===== src/rtl/pc_watch_monitor_pkg.sv =====
// Shared definitions for the PC watch monitor: FSM state encodings and the
// watch-entry kind constants used by the table and the top-level verdict logic.
package pc_watch_monitor_pkg;

  typedef enum logic [2:0] {
    StIdle    = 3'd0,
    StRun     = 3'd1,
    StPass    = 3'd2,
    StFail    = 3'd3,
    StTimeout = 3'd4
  } state_e;

  localparam logic WATCH_FAIL = 1'b0;
  localparam logic WATCH_PASS = 1'b1;

endpackage


===== src/rtl/pc_watch_monitor_cam.sv =====
// Watch table for the PC watch monitor: NUM_WATCH programmable entries
// (valid, kind, PC[31:2]) compared in parallel against the current PC word address.
// Ports:
//   clk, resetb      clock / async active-low reset (clears all valid bits)
//   i_we, i_idx      write strobe and entry index (out-of-range indices are dropped)
//   i_valid, i_kind  entry enable and kind (WATCH_FAIL / WATCH_PASS)
//   i_addr           entry word address PC[31:2]
//   i_pc_addr        current PC[31:2] to compare
//   o_fail_any/idx   some FAIL entry hits; lowest hitting FAIL index
//   o_pass_any/idx   some PASS entry hits; lowest hitting PASS index
module pc_watch_monitor_cam
  import pc_watch_monitor_pkg::*;
#(
  parameter int unsigned NUM_WATCH = 4,
  parameter int unsigned IDX_W     = 2
) (
  input  logic             clk,
  input  logic             resetb,
  input  logic             i_we,
  input  logic [IDX_W-1:0] i_idx,
  input  logic             i_valid,
  input  logic             i_kind,
  input  logic [29:0]      i_addr,
  input  logic [29:0]      i_pc_addr,
  output logic             o_fail_any,
  output logic [IDX_W-1:0] o_fail_idx,
  output logic             o_pass_any,
  output logic [IDX_W-1:0] o_pass_idx
);

  logic [NUM_WATCH-1:0] r_valid;
  logic [NUM_WATCH-1:0] r_kind;
  logic [29:0]          r_addr [NUM_WATCH];
  logic [NUM_WATCH-1:0] w_hit;

  always_ff @(posedge clk or negedge resetb) begin
    if (!resetb) begin
      r_valid <= '0;
      r_kind  <= '0;
      for (int i = 0; i < int'(NUM_WATCH); i++) begin
        r_addr[i] <= '0;
      end
    end else if (i_we && (32'(i_idx) < NUM_WATCH)) begin
      r_valid[i_idx] <= i_valid;
      r_kind[i_idx]  <= i_kind;
      r_addr[i_idx]  <= i_addr;
    end
  end

  always_comb begin
    for (int i = 0; i < int'(NUM_WATCH); i++) begin
      w_hit[i] = r_valid[i] && (r_addr[i] == i_pc_addr);
    end
  end

  // Scan from the top so the lowest hitting index is the last one written.
  always_comb begin
    o_fail_any = 1'b0;
    o_fail_idx = '0;
    o_pass_any = 1'b0;
    o_pass_idx = '0;
    for (int i = int'(NUM_WATCH) - 1; i >= 0; i--) begin
      if (w_hit[i] && (r_kind[i] == WATCH_FAIL)) begin
        o_fail_any = 1'b1;
        o_fail_idx = IDX_W'(i);
      end
      if (w_hit[i] && (r_kind[i] == WATCH_PASS)) begin
        o_pass_any = 1'b1;
        o_pass_idx = IDX_W'(i);
      end
    end
  end

endmodule


===== src/rtl/pc_watch_monitor.sv =====
// Run-verdict monitor for the rv32i core. Samples the FD-stage PC and illegal flag,
// matches the PC against a programmable PASS/FAIL watch table, enforces a cycle
// budget, and latches a sticky verdict with diagnostics.
// Ports:
//   clk, resetb        clock / async active-low reset
//   cfg_*              watch table write port (honoured in IDLE only)
//   budget             cycle budget sampled at start (0 = unlimited)
//   start, clear       begin a run / return to IDLE (clear wins)
//   pc_valid, pc,      FD-stage sample qualifier, PC and illegal-opcode flag
//   illegal
//   busy/done/pass/    state decode outputs
//   fail/timeout
//   fail_illegal,      verdict diagnostics, loaded on the verdict edge
//   hit_idx, hit_pc
//   cycles             RUN cycles elapsed, frozen after the verdict
module pc_watch_monitor
  import pc_watch_monitor_pkg::*;
#(
  parameter int unsigned NUM_WATCH = 4,
  parameter int unsigned IDX_W     = 2,
  parameter int unsigned CNT_W     = 24,
  parameter int unsigned ARM_DELAY = 2
) (
  input  logic             clk,
  input  logic             resetb,
  input  logic             cfg_we,
  input  logic [IDX_W-1:0] cfg_idx,
  input  logic             cfg_valid,
  input  logic             cfg_kind,
  input  logic [29:0]      cfg_addr,
  input  logic [CNT_W-1:0] budget,
  input  logic             start,
  input  logic             clear,
  input  logic             pc_valid,
  input  logic [31:0]      pc,
  input  logic             illegal,
  output logic             busy,
  output logic             done,
  output logic             pass,
  output logic             fail,
  output logic             timeout,
  output logic             fail_illegal,
  output logic [IDX_W-1:0] hit_idx,
  output logic [31:0]      hit_pc,
  output logic [CNT_W-1:0] cycles
);

  localparam int unsigned     ARM_W   = (ARM_DELAY < 1) ? 1 : $clog2(ARM_DELAY + 1);
  localparam logic [ARM_W-1:0] ARM_MAX = ARM_W'(ARM_DELAY);

  state_e           r_state;
  logic [CNT_W-1:0] r_cycles;
  logic [CNT_W-1:0] r_budget;
  logic [ARM_W-1:0] r_arm;
  logic             r_fail_illegal;
  logic [IDX_W-1:0] r_hit_idx;
  logic [31:0]      r_hit_pc;

  logic             w_cam_we;
  logic             w_fail_any;
  logic             w_pass_any;
  logic [IDX_W-1:0] w_fail_idx;
  logic [IDX_W-1:0] w_pass_idx;
  logic             w_armed;
  logic             w_active;
  logic             w_fail_hit;
  logic             w_illegal;
  logic             w_pass_hit;
  logic             w_timeout;
  logic             w_unused_pc;

  // Table is frozen outside IDLE so a run always sees a stable configuration.
  assign w_cam_we = cfg_we && (r_state == StIdle);

  pc_watch_monitor_cam #(
    .NUM_WATCH(NUM_WATCH),
    .IDX_W    (IDX_W)
  ) u_cam (
    .clk       (clk),
    .resetb    (resetb),
    .i_we      (w_cam_we),
    .i_idx     (cfg_idx),
    .i_valid   (cfg_valid),
    .i_kind    (cfg_kind),
    .i_addr    (cfg_addr),
    .i_pc_addr (pc[31:2]),
    .o_fail_any(w_fail_any),
    .o_fail_idx(w_fail_idx),
    .o_pass_any(w_pass_any),
    .o_pass_idx(w_pass_idx)
  );

  assign w_unused_pc = ^pc[1:0];

  assign w_armed    = (r_arm == ARM_MAX);
  assign w_active   = pc_valid && w_armed;
  assign w_fail_hit = w_active && w_fail_any;
  assign w_illegal  = w_active && illegal;
  assign w_pass_hit = w_active && w_pass_any;
  assign w_timeout  = (r_budget != '0) && (r_cycles == (r_budget - CNT_W'(1)));

  always_ff @(posedge clk or negedge resetb) begin
    if (!resetb) begin
      r_state        <= StIdle;
      r_cycles       <= '0;
      r_budget       <= '0;
      r_arm          <= '0;
      r_fail_illegal <= 1'b0;
      r_hit_idx      <= '0;
      r_hit_pc       <= '0;
    end else if (clear) begin
      r_state        <= StIdle;
      r_cycles       <= '0;
      r_arm          <= '0;
      r_fail_illegal <= 1'b0;
      r_hit_idx      <= '0;
      r_hit_pc       <= '0;
    end else begin
      case (r_state)
        StRun: begin
          if (!w_armed) begin
            r_arm <= r_arm + ARM_W'(1);
          end
          if (w_fail_hit) begin
            r_state        <= StFail;
            r_fail_illegal <= 1'b0;
            r_hit_idx      <= w_fail_idx;
            r_hit_pc       <= pc;
          end else if (w_illegal) begin
            r_state        <= StFail;
            r_fail_illegal <= 1'b1;
            r_hit_idx      <= '0;
            r_hit_pc       <= pc;
          end else if (w_pass_hit) begin
            r_state   <= StPass;
            r_hit_idx <= w_pass_idx;
            r_hit_pc  <= pc;
          end else if (w_timeout) begin
            r_state   <= StTimeout;
            r_hit_idx <= '0;
            r_hit_pc  <= '0;
          end else if (r_cycles != '1) begin
            // The verdict cycle is not counted, so cycles freezes at its last RUN value.
            r_cycles <= r_cycles + CNT_W'(1);
          end
        end
        default: begin
          // IDLE and all terminal states accept start.
          if (start) begin
            r_state        <= StRun;
            r_cycles       <= '0;
            r_budget       <= budget;
            r_arm          <= '0;
            r_fail_illegal <= 1'b0;
            r_hit_idx      <= '0;
            r_hit_pc       <= '0;
          end
        end
      endcase
    end
  end

  assign busy         = (r_state == StRun);
  assign pass         = (r_state == StPass);
  assign fail         = (r_state == StFail);
  assign timeout      = (r_state == StTimeout);
  assign done         = pass || fail || timeout;
  assign fail_illegal = r_fail_illegal;
  assign hit_idx      = r_hit_idx;
  assign hit_pc       = r_hit_pc;
  assign cycles       = r_cycles;

endmodule


===== config.mk =====
export PLATFORM = asap7
export DESIGN_NAME = pc_watch_monitor
export DESIGN_NICKNAME = d
export VERILOG_FILES = /design/src/rtl/pc_watch_monitor_pkg.sv /design/src/rtl/pc_watch_monitor_cam.sv /design/src/rtl/pc_watch_monitor.sv
export SDC_FILE = /design/constraint.sdc
export NUM_CORES = 1
export LEC_CHECK = 0
export ABC_AREA = 0
export BUFFER_PORTS_ARGS = -buffer_cell BUFx4_ASAP7_75t_R
export CELL_PAD_IN_SITES_DETAIL_PLACEMENT = 0
export CELL_PAD_IN_SITES_GLOBAL_PLACEMENT = 1
export CORE_MARGIN = 1.5
export CORE_UTILIZATION = 48
export CORNER = TC
export DETAILED_ROUTE_END_ITERATION = 8
export PLACE_DENSITY = 0.8
export SYNTH_ARGS = -nofsm -noshare
export SYNTH_HDL_FRONTEND = slang
export SYNTH_HIERARCHICAL = 1
export SYNTH_MINIMUM_KEEP_SIZE = 0
export SYNTH_SLANG_ARGS = --single-unit

===== constraint.sdc =====
# times in ps, capacitances in fF
create_clock -name clk -period 545 [get_ports clk]
set_input_delay 0 -clock clk [delete_from_list [all_inputs] [get_ports clk]]
set_output_delay 0 -clock clk [all_outputs]
set_load 5 [all_outputs]

==> metrics.md, run 1 <==
| Metric | Value |
|---|---|
| Core Rows | 70 |
| Worst-Margin Slew | 307.0 ps |
| Crit. End Element | flop |
| CP max-delay cell | DFFASRHQNx1 |
| Fin cells | 2146 |
| Hold path startpoint | clear |
| Global-route wire length before repair | about 7400 um |
| Nets | 2086 |
| RR Startpoint | u_cam/r_addr[111]$_DFFE_PN0P_ |
| Delay-heaviest family, CP | simple AND/OR/NAND/NOR gates |
| Yosys cell types | 42 |
| Crit. path cell count | 13 |
| Reg-to-reg setup timing slack | about 19 ps |
| WL/cell | ~2.4 um |
| Fraction of layout cells with a size suffix above 1 | 0.4202 |
| Top post-synthesis cells by count | 216 x DFFASRHQNx1, 184 x NOR2x1, 178 x AO21x1 |
| Setup violators final | 0 |
| GPL Wtd Cong | a little under 0.6 |
| Reg2reg end | hit_pc[20]$_DFFE_PN0P_ |
| XOR/XNOR Fraction of Synth Area | 0.08977 |
| Crit path to | hit_pc[20]$_DFFE_PN0P_ |
| IO Port Bufs | 160 |
| PD cells | 7152 nW/um2 |
| Hold WC Path Type | primary input to flop |
| Pre-antenna DRT Iters | 4 |
| Gate Count Post-Synth | 1175 |
| Final routed DRC violation total | 0 |
| Die width | about 22 um |
| F_max | approximately 1900 MHz |
| Area delta synth->final | 37.65% |
| Core Box Area | 361.3 um2 |
| CP startpoint kind | flop |
| GR Overflow Total | 0 |
| Top_reg_cell synth | DFFASRHQNx1 |
| Max-slew headroom | 0.04048 |
| Vias in the first global route | 13254 |
| Max Transition Viols Final | 0 |
| Die Span Y | 22.16 um |
| Required @ worst endpoint | 640 ps |
| Root Buffer | BUFx4 |
| Total Wirelength | 5166 um |
| Clock Latency Late Sink | 105 ps |
| Ys async rst share | 1.000 |
| Post-synthesis compound-gate area fraction | 0.1796 |
| Vias per cell | about 7.2 |
| Overall power | between 1.5 and 2 mW |
| Outcome | completed |
| Reg2reg path depth | 13 |
| Yosys top cell by area | DFFASRHQNx1 |
| Starting Density | 0.4877 |
| Adder-Cell Fraction of Synth Area | 0 |
| Share of the synthesized area in the top cell type | 0.4647 |
| CTS HTree Levels | 1 |
| Synthesis warning total | 33 |
| Core Util, Final | 0.6713 |
| Max VDD drop | 2.741 mV |
| Hold Vio Cnt, Final | 0 |
| Critical Path Max Stage Delay | 64 ps |
| Critical Path Fanout Max | 20 |
| Min Tclk post-route | approximately 530 ps |
| Gr usage total | 0.1185 |
| WP data arrival | ~620 ps |
| Setup TNS | 0 ps |
| Sequential fraction of the synthesis area | 0.4647 |
| Largest net degree at the start of global routing | 162 |
| First DRT Iteration DRCs | 428 |
| Largest family of logic cells by synthesized area | simple AND/OR/NAND/NOR gates |
| TritonCTS Sinks | roughly 220 |
| Cell Area, Synth | about 180 um2 |
| ANT cells | 0 |
| Crit Path Class | flop to flop |
| Area of the die | about 500 um2 |
| Worst-path cell chain | XNOR2x2, OR4x1, OR5x1, NOR3x1, AOI21x1, NAND3x1, OR2x2, OAI21x1, NAND2x1, OAI21x1, BUFx6f, AO32x1, BUFx2 |
| Avg Synthesized Cell Area | 0.1500 um2 |
| CTS tree | done |
| Placed Cells | 1636 |
| Post-detailed-route count of antenna-violating nets | 0 |
| Max cap viols | 0 |
| Register bit total from synthesis | between 200 and 250 |
| Total number of vias | 15345 |
| Num ports | 161 |
| Area share of and/or/nand/nor cells after synthesis | 0.2071 |
| Leakage | 176.6 nW |
| Clock Tree Buf Depth | 3 |
| Tcrit/Tclk final | 0.9648 |
| CP dominant cell by count | OAI21x1 |
| TritonCTS Buffers | 27 |
| Count leader, synth | DFFASRHQNx1 |
| Setup crit start | u_cam/r_addr[111]$_DFFE_PN0P_ |
| # fillers | 1816 |
| HPWL after DPL | 3365 um |
| RSZ-0062 raised after global routing | false |
| Top cells by area, synth | DFFASRHQNx1 46%, NOR2x1 9.1%, AO21x1 8.8%, XNOR2x2 6.4%, AO32x1 2.6% |
| Clk slew on worst S/H paths | ~18 ps |
| Post-Route Skew | 10.64 ps |
| WP buf/inv | 2 |
## per-layer routing
layer	GRT usage	wire [um]	vias up
M1	-	-	5508
M2	0.3042	1890	8504
M3	0.2319	2461	1192
M4	0.02453	665	141
M5	0.01999	148	0
M6	0	0	0
M7	0	0	-
## area by class of cell
cell class,count,area [um2],area share
clock buffer,44,6.634,0.02735
clock inverter,2,0.1895,0.0007814
inverter,97,4.243,0.01749
multi-input combinational,789,83.97,0.3462
sequential,216,81.88,0.3376
tap,140,4.082,0.01683
tie,216,9.448,0.03895
timing repair buffer,642,52.11,0.2148
## metrics by stage
stage          setup slack (ps)  hold WS (ps)  area, um2
6_report                  19.17         3.814      242.6
5_1_grt                   7.380        0.6970      242.6
4_1_cts                   28.83        -63.26      233.4
3_5_place_dp              41.13         8.343      201.8
3_3_place_gp              48.34         11.75      201.8
2_1_floorplan             79.50        -21.16      185.6
## cells in the final DEF (no fill, tap or decap), types with 7 or more instances in the layout
master | Yosys | routed
BUFx2 | 54 | 473
DFFASRHQNx1 | 216 | 216
TIEHIx1 | 2 | 216
NOR2x1 | 184 | 184
AO21x1 | 178 | 178
BUFx4 | 0 | 162
INVx1 | 97 | 97
XNOR2x2 | 70 | 70
AO32x1 | 40 | 40
OR4x1 | 38 | 38
AND3x1 | 30 | 30
OR3x1 | 26 | 26
BUFx8 | 1 | 26
AND4x1 | 23 | 23
NAND2x1 | 21 | 21
XOR2x2 | 21 | 21
OA211x2 | 18 | 18
OR5x1 | 17 | 17
AND2x2 | 15 | 15
BUFx3 | 6 | 15
OAI22x1 | 13 | 13
AO22x1 | 12 | 12
AND5x1 | 11 | 11
AOI21x1 | 10 | 10
OA21x2 | 9 | 9
OR2x2 | 7 | 7
AO221x1 | 7 | 7
BUFx10 | 0 | 7
XNOR2x1 | 7 | 7
## cells by family after synthesis
kind of cell	after synthesis
and+or+nand+nor	385
AOI/OAI and AO/OA	306
DFF	216
buffers and inverters	168
xor gates and xnor gates	98
other	2
## sequential cells by signal (all words and copies together) (netlist names)
signal         cells
fail_illegal       1
r_budget          24
u_cam/r_addr     120
u_cam/r_kind       4
hit_pc            32
cycles            24
r_state            3
hit_idx            2
u_cam/r_valid      4
r_arm              2
## tightest hold or removal path, delay by kind of cell
family / cells / cell delay [ps]
buffers and inverters: 5 / 90
AO/OA/AOI/OAI: 2 / 31
## power by group
part / switching, mW / internal [mW] / leakage [nW]
clock: 0.175 / 0.230 / 9.08
sequential: 0.143 / 0.549 / 35.2
combinational: 0.257 / 0.380 / 132
## how the worst min path moves through the flow
stage / endpoint / slack (ps) / cells past startpoint
global route: r_state[0]$_DFFE_PN0P_ / 0.7 / 7
floorplan: cycles[0]$_DFFE_PN0P_ / -21 / 0
CTS: hit_pc[12]$_DFFE_PN0P_ / -63 / 2
global placement: r_budget[5]$_DFFE_PN0P_ / 12 / 1
detailed placement: r_budget[5]$_DFFE_PN0P_ / 8 / 1
finish: r_state[0]$_DFFE_PN0P_ / 4 / 7
## repair_timing
item                      CTS  global route
hold buffers              338           126
hold endpoints to repair  409            72
setup buffers               0             0
No activity file was read; power rests on OpenSTA's default activity.
==> run 2: changes to the inputs <==
--- a/config.mk
+++ b/config.mk
@@ -14,6 +14,7 @@
 export CORNER = TC
 export DETAILED_ROUTE_END_ITERATION = 8
 export PLACE_DENSITY = 0.8
+export RECOVER_POWER = 50
 export SYNTH_ARGS = -nofsm -noshare
 export SYNTH_HDL_FRONTEND = slang
 export SYNTH_HIERARCHICAL = 1
==> metrics.md, run 2 (synthesis gave the netlist of run 1 again) <==
| Metric | Value |
|---|---|
| Max Transition Viols Final | 162 (was 0) |
| First DRT Iteration DRCs | 446 (was 428) |
| Core Box Area | 361.3 um2 (unchanged) |
| Setup TNS | 0 ps (unchanged) |
| Critical Path Fanout Max | 20 (unchanged) |
| Required @ worst endpoint | 640 ps (about the same) |
| Max-slew headroom | -1.472 (was 0.04048) |
| M3 WL | 2460 um (was 2461 um) |
| Hold path startpoint | pc_valid (was clear) |
| Setup crit start | u_cam/r_addr[111]$_DFFE_PN0P_ (unchanged) |
| ANT cells | 0 (unchanged) |
| WL/cell | 2.411 um (was 2.407 um) |
| IO Port Bufs | 160 (unchanged) |
| Largest net degree at the start of global routing | 162 (unchanged) |
| Post-detailed-route count of antenna-violating nets | 0 (unchanged) |
| GPL Wtd Cong | 0.5893 (unchanged) |
| Combinational fraction of design power | 0.367 (about the same) |
| Final routed DRC violation total | 0 (unchanged) |
| Worst-path cell chain | XNOR2x2, OR4x1, OR5x1, NOR3x1, AOI21x1, NAND3x1, OR2x2, OAI21x1, NAND2x1, OAI21x1, BUFx6f, AO32x1, BUFx2 (unchanged) |
| TritonCTS Buffers | 27 (unchanged) |
| Fraction of power spent switching nets | 0.3315 (was 0.3318) |
| M2 wire length | 1878 um (was 1890 um) |
| Slack of the critical path | 19.76 ps (was 19.17 ps) |
| Die Span Y | 22.16 um (unchanged) |
| Clock Latency Late Sink | 104 ps (was 105 ps) |
| Reg2reg end | hit_pc[20]$_DFFE_PN0P_ (unchanged) |
| M4 Wirelength | 687 um (was 665 um) |
| WP data arrival | 620 ps (was 621 ps) |
| Core Util, Final | 0.6706 (was 0.6713) |
| CTS HTree Levels | 1 (unchanged) |
| Area delta synth->final | 37.49% (was 37.65%) |
| Starting Density | 0.4877 (unchanged) |
| PD cells | 7162 nW/um2 (was 7152 nW/um2) |
| Commonest non-fill, non-tap cell in the layout | BUFx2 (unchanged) |
| Failing checks | max-capacitance violations, max-slew violations |
| Max VDD drop | 2.749 mV (was 2.741 mV) |
| CP max-delay cell | DFFASRHQNx1 (unchanged) |
| CTS tree | done (unchanged) |
| Total number of vias | 15516 (was 15345) |
| Min Tclk post-route | 525.2 ps (was 525.8 ps) |
| Crit Path Class | flop to flop (unchanged) |
| Core Rows | 70 (unchanged) |
| F_max | 1904 MHz (was 1902 MHz) |
| Num ports | 161 (unchanged) |
| Leakage | 176.1 nW (was 176.6 nW) |
| WP buf/inv | 2 (unchanged) |
| HPWL after DPL | 3365 um (unchanged) |
| Clock Tree Buf Depth | 3 (unchanged) |
| Placed Cells | 1636 (unchanged) |
| Most flops, register | u_cam/r_addr (unchanged) |
| Cell Int Power | 1.160 mW (was 1.159 mW) |
| Most frequent cells in the layout | 475 x BUFx2, 216 x DFFASRHQNx1, 216 x TIEHIx1, 184 x NOR2x1, 178 x AO21x1 (was 473 x BUFx2, 216 x DFFASRHQNx1, 216 x TIEHIx1, 184 x NOR2x1, 178 x AO21x1) |
| CP dominant cell by count | OAI21x1 (unchanged) |
| Global-route wire length before repair | 7404 um (unchanged) |
| Critical Path Max Stage Delay | 64 ps (about the same) |
| Worst-Margin Slew | 791.0 ps (was 307.0 ps) |
| Hold Crit Depth | 5 (was 7) |
| Die width | 22.16 um (unchanged) |
| Tcrit/Tclk final | 0.9637 (was 0.9648) |
| Max cap viols | 1 (was 0) |
| Area of the die | 491.1 um2 (unchanged) |
| Switch Pwr | 575.3 uW (was 575.7 uW) |
| Number of flip-flops in the largest register | 120 (unchanged) |
| Post-Route Skew | 9.999 ps (was 10.64 ps) |
| CP startpoint kind | flop (unchanged) |
| Crit. End Element | flop (unchanged) |
| Nets | 2086 (unchanged) |
| TritonCTS Sinks | 216 (unchanged) |
| Outcome | complete, but fails checks (was completed) |
| Root Buffer | BUFx4 (unchanged) |
| Reg2reg path depth | 13 (unchanged) |
| Worst hold path endpoint | fail_illegal$_DFFE_PN0P_ (was r_state[0]$_DFFE_PN0P_) |
| Setup violators final | 0 (unchanged) |
| Pre-antenna DRT Iters | 4 (unchanged) |
| Setup bufs post-CTS | 0 (unchanged) |
| Total Wirelength | 5174 um (was 5166 um) |
| Fraction of layout cells with a size suffix above 1 | 0.4202 (unchanged) |
| Sequential Power Share | 0.400 (was 0.399) |
| Delay-heaviest family, CP | simple AND/OR/NAND/NOR gates (unchanged) |
| Reg-to-reg setup timing slack | 20 ps (was 19 ps) |
| Place WS | 41.13 ps (unchanged) |
| Clock share of power | 0.233 (about the same) |
| RR Startpoint | u_cam/r_addr[111]$_DFFE_PN0P_ (unchanged) |
| RSZ-0062 raised after global routing | false (unchanged) |
| GR Overflow Total | 0 (unchanged) |
| Vias in the first global route | 13254 (unchanged) |
| Post-CTS Hold Buffers | 338 (unchanged) |
| Hold WC Path Type | primary input to flop (unchanged) |
| Fin cells | 2146 (unchanged) |
| Clk slew on worst S/H paths | 16 ps (was 18 ps) |
| Hold Vio Cnt, Final | 0 (unchanged) |
| Vias per cell | 7.230 (was 7.151) |
| Gr usage total | 0.1185 (unchanged) |
run 2: how the worst max path moves through the flow:
stage,end,slack (ps),depth (start not counted)
global route,hit_pc[19]$_DFFE_PN0P_,7,13
CTS,hit_pc[20]$_DFFE_PN0P_,29,13
detailed placement,cycles[14]$_DFFE_PN0P_,41,13
global placement,cycles[14]$_DFFE_PN0P_,48,13
floorplan,cycles[23]$_DFFE_PN0P_,79,13
finish,hit_pc[20]$_DFFE_PN0P_,20,13
run 2: per-layer routing:
metal | track usage | part of all wire | up-vias
M7 | 0 | 0 | -
M6 | 0 | 0 | 0
M5 | 0.01999 | 0.028 | 2
M4 | 0.02453 | 0.13 | 156
M3 | 0.2319 | 0.48 | 1303
M2 | 0.3042 | 0.36 | 8548
M1 | - | - | 5507
run 2: per-stage QoR:
stage	instance area (um2)	hold WS [ps]	power, mW
3_3_place_gp	201.8	11.75	1.226
4_1_cts	233.4	-63.26	1.704
2_1_floorplan	185.6	-21.16	1.129
6_report	242.3	3.908	1.735
5_1_grt	242.3	0.6970	1.784
3_5_place_dp	201.8	8.343	1.230
run 2: final cells by class:
cell class                      count  area (um2)
Tie cell                          216       9.448
Multi-Input combinational cell    789       83.97
Timing Repair Buffer              642       51.83
Tap cell                          140       4.082
Sequential cell                   216       81.88
Clock buffer                       44       6.634
Clock inverter                      2      0.1895
Fill cell                        1819       119.0
Inverter                           97       4.243
run 2: worst register-to-register path, delay by kind of cell (launching register included):
family | cells | stage delay, ps
AOI/OAI and AO/OA | 4 | 126
and+or+nand+nor | 6 | 225
DFF | 1 | 64
buffers and inverters | 2 | 64
xor gates and xnor gates | 1 | 40
run 2: power by group through the flow:
| stage | clock, mW | combinational (mW) | sequential [mW] |
|---|---|---|---|
| after detailed placement | 0 | 0.535 | 0.695 |
| after floorplan | 0 | 0.459 | 0.671 |
| final | 0.404 | 0.637 | 0.694 |
| after global routing | 0.422 | 0.662 | 0.700 |
| after CTS | 0.404 | 0.612 | 0.688 |
| after global placement | 0 | 0.531 | 0.695 |
==> run 3: changes to the inputs <==
--- a/config.mk
+++ b/config.mk
@@ -6,7 +6,8 @@
 export NUM_CORES = 1
 export LEC_CHECK = 0
 export ABC_AREA = 0
-export BUFFER_PORTS_ARGS = -buffer_cell BUFx4_ASAP7_75t_R
+export BUFFER_PORTS_ARGS = -buffer_cell BUFx2_ASAP7_75t_R
+export CAP_MARGIN = 20
 export CELL_PAD_IN_SITES_DETAIL_PLACEMENT = 0
 export CELL_PAD_IN_SITES_GLOBAL_PLACEMENT = 1
 export CORE_MARGIN = 1.5
@@ -15,6 +16,7 @@
 export DETAILED_ROUTE_END_ITERATION = 8
 export PLACE_DENSITY = 0.8
 export RECOVER_POWER = 50
+export REMOVE_ABC_BUFFERS = 1
 export SYNTH_ARGS = -nofsm -noshare
 export SYNTH_HDL_FRONTEND = slang
 export SYNTH_HIERARCHICAL = 1
==> metrics.md, run 3 (synthesis gave the netlist of run 1 again) <==
| Metric | Value |
|---|---|
| Slack of the critical path | 19.36 ps (was 19.76 ps) |
| Leakage | 166.6 nW (was 176.1 nW) |
| Tcrit/Tclk final | 0.9645 (was 0.9637) |
| Hold WC Path Type | primary input to flop (unchanged) |
| Most frequent cells in the layout | 665 x BUFx2, 216 x DFFASRHQNx1, 216 x TIEHIx1, 184 x NOR2x1, 178 x AO21x1 (was 475 x BUFx2, 216 x DFFASRHQNx1, 216 x TIEHIx1, 184 x NOR2x1, 178 x AO21x1) |
| CP max-delay cell | DFFASRHQNx1 (unchanged) |
| Nets | 2118 (was 2086) |
| IO Port Bufs | 160 (unchanged) |
| GPL Wtd Cong | 0.5691 (was 0.5893) |
| Clock Tree Buf Depth | 3 (unchanged) |
| Core Rows | 70 (unchanged) |
| M4 Wirelength | 478 um (was 687 um) |
| Worst-Margin Slew | 612.6 ps (was 791.0 ps) |
| Reg2reg path depth | 10 (was 13) |
| Num ports | 161 (unchanged) |
| Outcome | complete, but fails checks (unchanged) |
| Sequential Power Share | 0.397 (was 0.400) |
| Setup bufs post-CTS | 0 (unchanged) |
| TritonCTS Buffers | 27 (unchanged) |
| GR Overflow Total | 0 (unchanged) |
| Total Wirelength | 4972 um (was 5174 um) |
| Clk slew on worst S/H paths | 16 ps (about the same) |
| Die Span Y | 22.16 um (unchanged) |
| Max cap viols | 1 (unchanged) |
| HPWL after DPL | 3111 um (was 3365 um) |
| Hold Vio Cnt, Final | 0 (unchanged) |
| Setup TNS | 0 ps (unchanged) |
| Failing checks | max-capacitance violations, max-slew violations (unchanged) |
| CTS HTree Levels | 1 (unchanged) |
| CP dominant cell by count | AND5x2 (was OAI21x1) |
| Fraction of layout cells with a size suffix above 1 | 0.4285 (was 0.4202) |
| ANT cells | 0 (unchanged) |
| Hold Crit Depth | 6 (was 5) |
| Place WS | 46.81 ps (was 41.13 ps) |
| Crit. End Element | flop (unchanged) |
| WL/cell | 2.286 um (was 2.411 um) |
| Combinational fraction of design power | 0.367 (about the same) |
| Min Tclk post-route | 525.6 ps (was 525.2 ps) |
| Area delta synth->final | 36.15% (was 37.49%) |
| M3 WL | 2645 um (was 2460 um) |
| M2 wire length | 1648 um (was 1878 um) |
| Post-detailed-route count of antenna-violating nets | 0 (unchanged) |
| Hold path startpoint | pc[10] (was pc_valid) |
| Reg2reg end | hit_pc[3]$_DFFE_PN0P_ (was hit_pc[20]$_DFFE_PN0P_) |
| Critical Path Fanout Max | 34 (was 20) |
| Required @ worst endpoint | 639 ps (was 640 ps) |
| Critical Path Max Stage Delay | 76 ps (was 64 ps) |
| Clock share of power | 0.236 (was 0.233) |
| Switch Pwr | 565.1 uW (was 575.3 uW) |
| Cell Int Power | 1.160 mW (about the same) |
| Gr usage total | 0.1133 (was 0.1185) |
| Max-slew headroom | -0.9143 (was -1.472) |
| Vias in the first global route | 13291 (was 13254) |
| Core Box Area | 361.3 um2 (unchanged) |
| F_max | 1902 MHz (was 1904 MHz) |
| RR Startpoint | r_budget[2]$_DFFE_PN0P_ (was u_cam/r_addr[111]$_DFFE_PN0P_) |
| WP data arrival | 620 ps (about the same) |
| First DRT Iteration DRCs | 387 (was 446) |
| Number of flip-flops in the largest register | 120 (unchanged) |
| Starting Density | 0.4877 (unchanged) |
| Worst hold path endpoint | hit_pc[10]$_DFFE_PN0P_ (was fail_illegal$_DFFE_PN0P_) |
| Die width | 22.16 um (unchanged) |
| Clock Latency Late Sink | 104 ps (about the same) |
| Global-route wire length before repair | 7142 um (was 7404 um) |
| Post-Route Skew | 9.307 ps (was 9.999 ps) |
| Pre-antenna DRT Iters | 4 (unchanged) |
| CTS tree | done (unchanged) |
| CP startpoint kind | flop (unchanged) |
| Final routed DRC violation total | 0 (unchanged) |
| Largest net degree at the start of global routing | 112 (was 162) |
| Max VDD drop | 3.350 mV (was 2.749 mV) |
| Root Buffer | BUFx4 (unchanged) |
| Vias per cell | 7.075 (was 7.230) |
| Fraction of power spent switching nets | 0.3276 (was 0.3315) |
| Commonest non-fill, non-tap cell in the layout | BUFx2 (unchanged) |
| PD cells | 7189 nW/um2 (was 7162 nW/um2) |
| RSZ-0062 raised after global routing | false (unchanged) |
| Reg-to-reg setup timing slack | 19 ps (was 20 ps) |
| Area of the die | 491.1 um2 (unchanged) |
| Max Transition Viols Final | 186 (was 162) |
| Crit Path Class | flop to flop (unchanged) |
| TritonCTS Sinks | 216 (unchanged) |
| Most flops, register | u_cam/r_addr (unchanged) |
| Worst-path cell chain | AND5x2, AND5x2, AND4x1, OR3x1, AND5x1, AND4x2, OAI21x1, BUFx3, AO32x1, BUFx2 (was XNOR2x2, OR4x1, OR5x1, NOR3x1, AOI21x1, NAND3x1, OR2x2, OAI21x1, NAND2x1, OAI21x1, BUFx6f, AO32x1, BUFx2) |
| Setup violators final | 0 (unchanged) |
| Total number of vias | 15389 (was 15516) |
run 3: cell types whose count changed in the layout (fill, tap and decap cells not counted), sizes merged:
| cell | previous run | this run |
|---|---|---|
| BUF | 686 | 716 |
| INV | 99 | 98 |
run 3: area by class of cell:
type	instances	area, um2
clock buffer	42	6.780
clock inverter	1	0.1166
fill	1883	121.4
inverter	97	4.243
multi-input combinational	789	83.97
sequential	216	81.88
tap	140	4.082
tie	216	9.448
timing repair buffer	674	49.40
run 3: stage by stage:
stage / total power, mW / hold WS [ps] / utilization / cell area [um2] / std cells
after global routing: 1.777 / -0.5592 / 0.6640 / 239.9 / 2175
after floorplan: 1.112 / -21.16 / - / 179.5 / 1318
after detailed placement: 1.219 / 24.60 / 0.5444 / 196.7 / 1632
after global placement: 1.215 / 18.78 / 0.5444 / 196.7 / 1632
final: 1.725 / 4.951 / 0.6640 / 239.9 / 2175
after CTS: 1.698 / -68.34 / 0.6316 / 228.2 / 2011
run 3: routing by layer:
layer  GRT usage  vias up  part of all wire
M1             -     5571                 -
M2        0.2452     8583              0.33
M3        0.2526     1067              0.53
M4       0.02389      168             0.096
M5       0.02689        0             0.040
M6             0        0                 0
M7             0        -                 0
run 3: worst max path at each step:
stage                                       start  cells past startpoint  slack, ps                     end
after floorplan           r_budget[0]$_DFFE_PN0P_                      8         32   hit_pc[0]$_DFFE_PN0P_
after global placement    r_budget[2]$_DFFE_PN0P_                      9         52   cycles[2]$_DFFE_PN0P_
after detailed placement  r_budget[2]$_DFFE_PN0P_                      9         47   cycles[2]$_DFFE_PN0P_
after CTS                 r_budget[2]$_DFFE_PN0P_                     10         28  hit_pc[21]$_DFFE_PN0P_
after global routing      r_budget[2]$_DFFE_PN0P_                     10          8   hit_pc[3]$_DFFE_PN0P_
final                     r_budget[2]$_DFFE_PN0P_                     10         19   hit_pc[3]$_DFFE_PN0P_
run 3: repair_timing:
action                     in CTS  in global routing
hold buffers                  336                164
hold endpoints to repair      317                 65
setup endpoints to repair       0                  0
run 3: critical path, delay by kind of cell (launching register included):
kind	cells	cell delay, ps
flops	1	76
simple gates	6	291
buf+inv	2	67
compound gates	2	66
run 3: power by group through the flow:
stage / Clock, mW / Combinational (mW) / Sequential, mW
floorplan: 0 / 0.437 / 0.674
global placement: 0 / 0.525 / 0.690
finish: 0.407 / 0.633 / 0.685
detailed placement: 0 / 0.529 / 0.690
global route: 0.426 / 0.659 / 0.693
CTS: 0.410 / 0.606 / 0.683
